[src/rtl/rca_seg_display.sv]
// rtl/rca_seg_display.sv - adder result to BCD (double-dabble) on a 3-digit muxed 7-segment display
// Optional: define SEG_LEADING_ZERO_BLANK_EN to blank leading zero digits.
module rca_seg_display #(
  parameter int WIDTH    = 8,
  parameter int SCAN_DIV = 16
) (
  input  logic             clk,
  input  logic             reset,
  input  logic [WIDTH-1:0] s,
  input  logic             co,
  input  logic             in_valid,
  output logic             in_ready,
  output logic             done,
  output logic [6:0]       seg,
  output logic [2:0]       an
);

  localparam int BW = WIDTH + 1;
  localparam int CW = $clog2(WIDTH + 1);
  localparam int PW = $clog2(SCAN_DIV);
  localparam logic [CW-1:0] LAST_ITER = CW'(WIDTH);
  localparam logic [PW-1:0] LAST_PRESC = PW'(SCAN_DIV - 1);

  typedef enum logic [1:0] {IDLE, CONV, LOAD} state_t;

  state_t          state;
  logic [BW-1:0]   bin;
  logic [11:0]     bcd;
  logic [11:0]     bcd_adj;
  logic [11:0]     disp;
  logic [CW-1:0]   iter;
  logic [PW-1:0]   presc;
  logic [1:0]      digit;

  function automatic logic [11:0] dabble_adj(input logic [11:0] v);
    logic [11:0] r;
    r = v;
    for (int i = 0; i < 3; i++) begin
      if (v[4*i +: 4] >= 4'd5) r[4*i +: 4] = v[4*i +: 4] + 4'd3;
    end
    return r;
  endfunction

  function automatic logic [6:0] seg_of(input logic [3:0] n);
    case (n)
      4'd0:    return 7'b1000000;
      4'd1:    return 7'b1111001;
      4'd2:    return 7'b0100100;
      4'd3:    return 7'b0110000;
      4'd4:    return 7'b0011001;
      4'd5:    return 7'b0010010;
      4'd6:    return 7'b0000010;
      4'd7:    return 7'b1111000;
      4'd8:    return 7'b0000000;
      4'd9:    return 7'b0010000;
      default: return 7'b1111111;
    endcase
  endfunction

  always_comb bcd_adj = dabble_adj(bcd);

  always_ff @(posedge clk) begin
    if (reset) begin
      state    <= IDLE;
      in_ready <= 1'b1;
      done     <= 1'b0;
      bin      <= '0;
      bcd      <= '0;
      iter     <= '0;
      disp     <= '0;
    end else begin
      done <= 1'b0;
      case (state)
        IDLE: begin
          if (in_valid) begin
            bin      <= {co, s};
            bcd      <= '0;
            iter     <= '0;
            in_ready <= 1'b0;
            state    <= CONV;
          end
        end
        CONV: begin
          {bcd, bin} <= {bcd_adj[10:0], bin, 1'b0};
          iter       <= iter + CW'(1);
          if (iter == LAST_ITER) state <= LOAD;
        end
        LOAD: begin
          // display register only changes here, so conversion never shows partial values
          disp     <= bcd;
          done     <= 1'b1;
          in_ready <= 1'b1;
          state    <= IDLE;
        end
        default: begin
          in_ready <= 1'b1;
          state    <= IDLE;
        end
      endcase
    end
  end

  // free-running scan, independent of the conversion FSM
  always_ff @(posedge clk) begin
    if (reset) begin
      presc <= '0;
      digit <= '0;
    end else if (presc == LAST_PRESC) begin
      presc <= '0;
      digit <= (digit == 2'd2) ? 2'd0 : digit + 2'd1;
    end else begin
      presc <= presc + PW'(1);
    end
  end

  always_comb begin
    logic [3:0] nib;
    logic       blank;
    nib   = 4'd0;
    blank = 1'b0;
    an    = 3'b111;
    case (digit)
      2'd0: begin
        an  = 3'b110;
        nib = disp[3:0];
      end
      2'd1: begin
        an  = 3'b101;
        nib = disp[7:4];
`ifdef SEG_LEADING_ZERO_BLANK_EN
        blank = (disp[11:4] == 8'd0);
`else
        blank = 1'b0;
`endif
      end
      2'd2: begin
        an  = 3'b011;
        nib = disp[11:8];
`ifdef SEG_LEADING_ZERO_BLANK_EN
        blank = (disp[11:8] == 4'd0);
`else
        blank = 1'b0;
`endif
      end
      default: blank = 1'b1;
    endcase
    seg = blank ? 7'b1111111 : seg_of(nib);
  end

endmodule

[config.mk]
export PLATFORM = asap7
export DESIGN_NAME = rca_seg_display
export DESIGN_NICKNAME = d
export VERILOG_FILES = /design/src/rtl/rca_seg_display.sv
export SDC_FILE = /design/constraint.sdc
export NUM_CORES = 1
export LEC_CHECK = 0
export ABC_AREA = 1
export BUFFER_PORTS_ARGS = -buffer_cell BUFx2_ASAP7_75t_R
export CORE_UTILIZATION = 55
export CORNER = WC
export CTS_CLUSTER_SIZE = 12
export DETAILED_ROUTE_END_ITERATION = 6
export PLACE_DENSITY = 0.73
export SYNTH_ARGS = -nofsm -noshare
export SYNTH_HDL_FRONTEND = slang
export SYNTH_SLANG_ARGS = --single-unit
[constraint.sdc]
# times in ps, capacitances in fF
create_clock -name clk -period 460 [get_ports clk]
set_input_delay 46 -clock clk [delete_from_list [all_inputs] [get_ports clk]]
set_output_delay 46 -clock clk [all_outputs]
set_load 10 [all_outputs]
==> metrics, run 1 <==
status=finished with violations; failing checks=setup timing; clock skew=10.6 ps; CTS max path bufs=2; clock slew at reported path FFs=approximately 75 ps; routability cong.=0.547; arrival time at the worst endpoint=a little under 500 ps; Initial Util=56.3%; Synth top area share=approximately 35%; Hold Crit Class=primary input to register; RSZ-0062 raised after global routing=true; final hold viol count=0; CTS tree=done; sink count of the clock tree=47; final setup fails=7; area delta synth->final=12.2%; routed wire length=601 um; first-pass GRT wire length=about 1000 um; TNS Setup=-492 ps; FMAX=about 1.9 GHz; Synth Cell Area=just under 40 um^2; largest net degree at the start of global routing=26; DP Wirelength=about 400 um; leakage power total=slightly above 600 nW; fin crit period=between 500 and 600 ps; hold path depth=3; total CTS buffers=5; Register Area=~14 um^2; critical path's slowest cell=DFFHQNx1; Vias/cell=6.13; relative slew slack=between 40 and 50%; Critical Path Start Type=register; Cells after DPL=~370; CP top delay family=buffers and inverters; Worst Reg2Reg Path Length in Cells=4; Critical path buffers and inverters=4; CP Depth=9; period utilization=116%; fin worst setup slack=-74.3 ps; cell taking the most area after synthesis=DFFHQNx1; endpoint type of the worst setup path=primary output; nets=around 350; DR WL/cell=around 1.5 um; final core utilization=roughly 63%; peak supply drop=between 1 and 1.5 mV; vias=~2400; Final ANT Viol Nets=0; worst skew pair latency=approximately 88 ps; vias in the first global route=around 2400; ant diodes=0; # DRC=0; drt first pass iters=3; max-cap viol count=0; H-tree depth=2; Overflow after GRT=0; full die area=approximately 110 um^2; Mapped Cells=322; Worst Path Max Fanout=5; Req. time, crit path=414 ps; sequential area share after synthesis=approximately a third; worst slack, placed=between 3 and 4 ps; Yosys warning total=1; # fillers=about 360; Seq cells post-synth=47; Die Height=between 10 and 15 um; Area contributors post-synth=DFFHQNx1 (35%), NAND2x1 (8.4%), NAND3x1 (7.3%); DIE WIDTH=roughly 10 um; pwr/cell area=3730 nW/um^2; unique cell type count in the Yosys netlist=31; Slew Limit Fails=0; multi-input gate area in the final layout=20.4 um^2; critical path's largest stage delay=roughly 110 ps; gr usage total=about 7%; placeable core area=70.5 um^2; Root Buffer=BUFx2; crit-path cells=BUFx10 -> BUFx12f -> NAND3x2 -> NAND2x1 -> NOR2x1 -> BUFx3 -> AO21x1 -> OAI21x1 -> BUFx6f; PortBufs=23; I/O pins=24; share of cells above drive strength 1=between 30% and 40%; Crit Path Class=register to primary output; Worst Max-Slew Pin Slew=179 ps; Net Count, Synth=334; Synth Area per Inst=approximately 0.12 um^2; # rows=31; Layout Cells excl Fill=slightly below 400; First DRT Iteration DRCs=54
[layer usage]
layer	track usage [%]	wire length (um)	vias to the layer above
M7	0	0	-
M3	14.0	304	68
M1	-	-	1036
M4	1.91	33	19
M2	15.7	246	1303
M5	2.18	16	0
M6	0	0	0
[flip-flops by register name (all words and copies together) (netlist names)]
name,count
bcd,12
in_ready,1
presc,4
disp,12
state,2
bin,9
done,1
digit,2
iter,4
[placed cells by master (no fill, tap or decap), types with 3 or more instances in the layout]
master / n
NAND3x2: 9
OAI22x1: 3
XOR2x2: 3
OAI21x1: 4
AO21x1: 21
INVx1: 58
OA211x2: 14
AOI21x1: 3
NAND2x1: 38
AO22x1: 3
BUFx3: 4
NAND2x2: 3
OR3x1: 5
NOR3x2: 3
NOR2x1: 10
AND2x2: 8
DFFHQNx1: 47
NAND3x1: 10
AND3x1: 7
OA21x2: 3
AO32x1: 17
BUFx6f: 10
BUFx2: 33
[metrics by stage]
stage | total power (W) | area [um^2] | hold slack, ps
3_5_place_dp | 0.000118 | 39.9 | 77.1
2_1_floorplan | 0.000117 | 39.7 | 41.3
5_1_grt | 0.000170 | 44.5 | 1.07
4_1_cts | 0.000167 | 44.3 | 5.13
3_3_place_gp | 0.000118 | 39.9 | 76.8
6_report | 0.000166 | 44.5 | 5.84
[synth_stat cells (all sizes together)]
| cell type | number |
|---|---|
| AND2 | 8 |
| AND3 | 8 |
| AND5 | 1 |
| AO21 | 22 |
| AO22 | 3 |
| AO32 | 17 |
| AOI21 | 3 |
| AOI22 | 2 |
| BUF | 42 |
| DFFHQN | 47 |
| INV | 62 |
| NAND2 | 41 |
| NAND3 | 19 |
| NOR2 | 12 |
| NOR3 | 3 |
| OA21 | 3 |
| OA211 | 14 |
| OAI21 | 4 |
| OAI22 | 3 |
| OR3 | 5 |
| XOR2 | 3 |
[logic make-up after synthesis]
| kind of cell | share of synthesized area, % |
|---|---|
| xor+xnor | 1.21 |
| simple gates | 27.7 |
| buf+inv | 16.9 |
| compound gates | 19.6 |
| flops | 34.5 |
[cell type report]
type | instances | share of cell area (%)
Sequential cell | 47 | 30.8
Clock inverter | 2 | 0.949
Timing Repair Buffer | 46 | 10.5
Clock buffer | 6 | 1.28
Inverter | 62 | 6.64
Multi-Input combinational cell | 171 | 45.8
Tap cell | 62 | 4.06
[worst paths after layout]
check                start  endpoint  slack, ps
setup / recovery  digit[1]    seg[1]        -74
hold / removal       reset      done          6
setup reg to reg  state[0]    bcd[6]         87
hold reg to reg    bcd[10]   bcd[10]         74
[worst min-delay path, cell delays in order]
cell,delay (ps)
BUFx2,19
BUFx2,39
NOR2x1,23
[power by group]
group	internal, W	switching (W)
clock network	0.0000188	0.0000329
logic	0.00000634	0.00000726
registers	0.0000980	0.00000219
[what timing repair did]
item / 4_1_cts / 5_1_grt
hold buffers: 2 / 0
gates resized for setup: 39 / 2
cloned: 1 / 0
setup buffers: 13 / 1
pin swaps: 21 / 3
endpoints found under the hold margin: 2 / 0
setup endpoints to repair: 7 / 7
Power figures use the tool's default switching activity.
==> run 2, diff against run 1 <==
RECOVER_POWER = 50   (was not set)
==> run 2 against run 1 <==
  * The run still ends with setup timing unresolved
  * Core utilization decreased by 0.10 points
  * Routed wire length decreased by 0.33%
  * Clock power about the same
  * Setup slack improved by 0.52 ps
  * Final cell count unchanged
  * Critical path type unchanged
  * Largest cell class unchanged
  * Largest power group unchanged
  * Highest routed layer unchanged
==> metrics, run 2 (synthesis results as in run 1) <==
routability cong.=0.547 (unchanged); clock skew=10.9 ps (+0.335 ps); PortBufs=23 (unchanged); final setup fails=7 (unchanged); Root Buffer=BUFx2; hold path endpoint=done; arrival time at the worst endpoint=488 ps (about the same); Cells after DPL=371 (unchanged); RSZ-0062 raised after global routing=true; max-cap viol count=0 (unchanged); worst skew pair latency=88 ps (about the same); nets=345 (unchanged); Req. time, crit path=414 ps (about the same); Final ANT Viol Nets=0 (unchanged); routed wire length=599 um (-0.33%); clock slew at reported path FFs=75 ps (about the same); Worst Max-Slew Pin Slew=318 ps (+139 ps); status=finished with violations; CTS tree=done; largest registers=bcd (12), disp (12), bin (9); vias=2432 (+0.25%); # rows=31 (unchanged); Worst Path Max Fanout=9 (+4); ant diodes=0 (unchanged); leakage power total=609 nW (-0.20%); M3 WL=305 um (+0.33%); total CTS buffers=5 (unchanged); CTS max path bufs=2 (unchanged); H-tree depth=2 (unchanged); I/O pins=24 (unchanged); fin crit period=534 ps (-0.523 ps); DP Wirelength=405 um (unchanged); worst r2r dst=disp[6]; Vias/cell=6.14 (+0.25%); M2 wire length=239 um (-2.8%); M4 WL post-DR=37 um (+12%); total power=0.000166 W (-0.13%); worst r2r src=state[0]; hold path depth=3 (unchanged); # DRC=0 (unchanged); relative slew slack=0.650% (-44 points); Critical Path Start Type=register; largest net degree at the start of global routing=26 (unchanged); endpoint type of the worst setup path=primary output; pwr/cell area=3730 nW/um^2 (about the same); Crit Path Class=register to primary output; DIE WIDTH=10.5 um (unchanged); most frequent cells in the layout=INVx1 (58), DFFHQNx1 (47), NAND2x1 (39), BUFx2 (33), AO21x1 (22); uppermost routed layer=M5; peak supply drop=1.27 mV (+0.12%); Worst R2R Setup Slack=54 ps (-32 ps); Hold Crit Class=primary input to register; failing checks=setup timing; placeable core area=70.5 um^2 (unchanged); final hold viol count=0 (unchanged); Initial Util=56.3% (unchanged); share of cells above drive strength 1=30.8% (-0.60 points); full die area=110 um^2 (unchanged); DR WL/cell=1.51 um (-0.33%); first-pass GRT wire length=1020 um (unchanged); area delta synth->final=12.0%; Overflow after GRT=0 (unchanged); Layout Cells excl Fill=396 (unchanged); final core utilization=63.1% (-0.10 points); fin worst setup slack=-73.8 ps (+0.523 ps); TNS Setup=-489 ps (+3.57 ps); Worst Reg2Reg Path Length in Cells=2 (-2); Die Height=10.5 um (unchanged); hold_sp=reset; FMAX=1.87 GHz (about the same); sink count of the clock tree=47 (unchanged); period utilization=116% (about the same); gr usage total=6.97% (unchanged); vias in the first global route=2350 (unchanged); drt first pass iters=4 (+1); First DRT Iteration DRCs=47 (-13%); Slew Limit Fails=0 (unchanged); commonest non-fill, non-tap cell in the layout=INVx1
==> run 2: power breakdown <==
part | leakage, nW | switching [W] | internal (W) | total [W]
Combinational | 474 | 0.00000725 | 0.00000630 | 0.0000140
Sequential | 123 | 0.00000214 | 0.0000980 | 0.000100
Clock | 12.6 | 0.0000328 | 0.0000187 | 0.0000516
==> run 2: layout make-up <==
| cell class | instances | area, um^2 |
|---|---|---|
| inverters | 62 | 2.96 |
| well taps | 62 | 1.81 |
| fillers | 359 | 26.0 |
| clock buffers | 6 | 0.569 |
| repair buffers | 46 | 4.69 |
| flip-flops and latches | 47 | 13.7 |
| clock inverters | 2 | 0.423 |
| multi-input cells | 171 | 20.3 |
==> run 2: worst max path at each step <==
stage | startpoint | to | depth (start not counted)
CTS | digit[0] | seg[1] | 7
global route | digit[0] | seg[2] | 7
global placement | digit[0] | seg[2] | 8
detailed placement | digit[0] | seg[2] | 8
floorplan | digit[0] | seg[1] | 7
finish | digit[0] | seg[2] | 7
==> run 2: timing repair <==
item	in CTS	in global routing
hold endpoints to repair	2	0
pin swaps	21	3
setup endpoints to repair	7	7
resized for setup	39	2
gates cloned	1	0
hold buffers	2	0
setup buffers	13	1
==> run 2: per-layer routing <==
layer  track usage [%]  up-vias
M2                15.7     1297
M3                14.0       80
M5                2.18        0
M1                   -     1036
M7                   0        -
M4                1.91       19
M6                   0        0
==> run 2: metrics by stage <==
stage	hold slack [ps]	setup WS [ps]	instance area (um^2)
finish	4.86	-73.8	44.5
global route	1.07	-95.0	44.5
CTS	5.13	-72.3	44.3
detailed placement	77.1	3.74	39.9
global placement	76.8	8.58	39.9
floorplan	41.3	15.6	39.7
==> run 2: critical path: stages (launching register included) <==
cell and delay [ps]:
DFFHQNx1 109, BUFx6f 49, NAND3x1 39, AND3x4 52, NAND2x2 15, AOI21x1 52
OAI21x1 35, BUFx6f 42
==> run 3, diff against run 2 <==
--- a/config.mk
+++ b/config.mk
@@ -14,4 +14,5 @@
 export PLACE_DENSITY = 0.73
 export RECOVER_POWER = 50
+export SKIP_LAST_GASP = 1
 export SYNTH_ARGS = -nofsm -noshare
 export SYNTH_HDL_FRONTEND = slang
==> constraint.sdc (replaced) <==
# times in ps, capacitances in fF
create_clock -name clk -period 460 [get_ports clk]
set_input_delay 46 -clock clk [delete_from_list [all_inputs] [get_ports clk]]
set_output_delay 46 -clock clk [all_outputs]
set_load 1 [all_outputs]
==> run 3 against run 2 <==
  * The run still ends with setup timing unresolved
  * Highest routed layer unchanged
  * Sequential share of layout area increased by 0.43 points
  * Setup slack improved by 22 ps
  * Combinational power is 3% lower
==> metrics, run 3 (synthesis results as in run 1) <==
CP top delay family=buffers and inverters; Root Buffer=BUFx2; I/O pins=24 (unchanged); Die Height=10.5 um (unchanged); period utilization=111% (-4.7 points); Cells after DPL=370 (-0.27%); share of cells above drive strength 1=30.8% (unchanged); sequential power share=59.0% (-1.4 points); leakage power total=591 nW (-3.0%); Worst Path Max Fanout=6 (-3); H-tree depth=2 (unchanged); clock skew=11.6 ps (+0.704 ps); placeable core area=70.5 um^2 (unchanged); Combinational Power Share=8.0% (-0.5 points); most frequent cells in the layout=INVx1 (58), DFFHQNx1 (47), NAND2x1 (38), BUFx2 (37), AO21x1 (22); Post-Place Cell Area=39.9 um^2 (-0.18%); FMAX=1.95 GHz (+4.3%); worst r2r dst=disp[7]; gr usage total=7.00% (+0.030 points); M4 WL post-DR=31 um (-16%); max-cap viol count=0 (unchanged); final setup fails=7 (unchanged); DIE WIDTH=10.5 um (unchanged); nets=346 (+0.29%); failing checks=setup timing; Overflow after GRT=0 (unchanged); TNS Setup=-339 ps (+150 ps); hold path endpoint=bin[0]; commonest non-fill, non-tap cell in the layout=INVx1; Initial Util=56.3% (unchanged); # fillers=362 (+0.84%); Layout Cells excl Fill=396 (unchanged); # rows=31 (unchanged); Worst Reg2Reg Path Length in Cells=2 (unchanged); final hold viol count=0 (unchanged); critical path's largest stage delay=99 ps (-10 ps); largest registers=bcd (12), disp (12), bin (9); Clk network pwr share=33.0% (+1.9 points); fin worst setup slack=-52.0 ps (+21.8 ps); CP Depth=8 (+1); hold path depth=3 (unchanged); vias=2490 (+2.4%); first-pass GRT wire length=1020 um (-0.49%); clock slew at reported path FFs=68 ps (-7 ps); Req. time, crit path=414 ps (about the same); drt first pass iters=2 (-2); ant diodes=0 (unchanged); Hold Crit Class=primary input to register; CTS max path bufs=2 (unchanged); hold_sp=s[0]; Worst Max-Slew Pin Slew=315 ps (-3.30 ps); fin crit period=512 ps (-21.8 ps); endpoint type of the worst setup path=primary output; crit-path cells=BUFx6f -> INVx8 -> NAND3x2 -> AND3x4 -> NAND2x2 -> AOI21x1 -> OAI21x1 -> BUFx3; worst r2r src=state[0]; M3 WL=310 um (+1.6%); M2 wire length=251 um (+5.0%); NetSw=0.0000384 W (-9.1%); Final ANT Viol Nets=0 (unchanged); DR WL/cell=1.54 um (+1.8%); total CTS buffers=5 (unchanged); CTS tree=done; First DRT Iteration DRCs=31 (-34%); peak supply drop=1.85 mV (+46%); RSZ-0062 raised after global routing=true; pwr/cell area=3870 nW/um^2 (+3.8%); routed wire length=610 um (+1.8%); Vias/cell=6.29 (+2.4%); Slew Limit Fails=0 (unchanged); worst skew pair latency=85 ps (-3 ps); # DRC=0 (unchanged); Worst R2R Setup Slack=55 ps (about the same); sw frac=22.6% (-2.9 points); largest net degree at the start of global routing=26 (unchanged); area delta synth->final=10.5%; relative slew slack=1.68% (+1.0 points); PortBufs=23 (unchanged); Final Cell Area=43.9 um^2 (-1.4%); sink count of the clock tree=47 (unchanged); Critical path buffers and inverters=3 (+1); worst slack, placed=33.6 ps (+29.8 ps); status=finished with violations; DP Wirelength=416 um (+2.7%); routability cong.=0.567 (+3.7%); critical path's slowest cell=DFFHQNx1; full die area=110 um^2 (unchanged); arrival time at the worst endpoint=466 ps (-22 ps); Crit Path Class=register to primary output; Internal=0.000131 W (+6.3%); total power=0.000170 W (+2.3%); Critical Path Start Type=register; vias in the first global route=2385 (+1.5%)
run 3: worst max path at each step:
stage                   from      to
global route        digit[1]  seg[2]
CTS                 digit[1]  seg[1]
finish              digit[0]  seg[5]
global placement    digit[0]  seg[5]
detailed placement  digit[1]  seg[1]
floorplan           digit[1]  seg[3]
run 3: what timing repair did:
item	in CTS	in global routing
hold buffers	2	0
resized for setup	25	3
cloned	1	0
setup buffers	15	1
pin swaps	15	6
endpoints found under the setup margin	7	7
hold endpoints to repair	2	0
run 3: power by group through the flow:
stage                     Sequential, W  Combinational (W)  Clock [W]
after floorplan                0.000104          0.0000123          0
after global placement         0.000104          0.0000130          0
after detailed placement       0.000104          0.0000132          0
after CTS                      0.000100          0.0000135  0.0000570
after global routing           0.000100          0.0000143  0.0000590
final                          0.000100          0.0000136  0.0000560
run 3: worst min-delay path: stages:
cell and delay (ps):
BUFx2 23, AND3x1 23, AO32x1 36
run 3: stage by stage:
step,hold WS (ps),utilization (%)
finish,10.7,62.2
global route,3.48,62.2
CTS,8.11,61.9
detailed placement,77.3,56.5
global placement,76.9,56.5
floorplan,41.3,-
run 3: area by class of cell:
type | instances | area [um^2] | area share [%]
sequential | 47 | 13.7 | 31.3
inverter | 62 | 2.99 | 6.82
clock inverter | 1 | 0.0729 | 0.166
multi-input combinational | 171 | 20.3 | 46.3
timing repair buffer | 47 | 4.17 | 9.51
tap | 62 | 1.81 | 4.12
clock buffer | 6 | 0.802 | 1.83
run 3: layer usage:
metal	vias up	global-route usage, %	share of wire [%]
M1	1037	-	-
M2	1354	15.4	41
M3	80	14.5	51
M4	19	1.98	5.1
M5	0	2.07	2.8
M6	0	0	0
M7	-	0	0
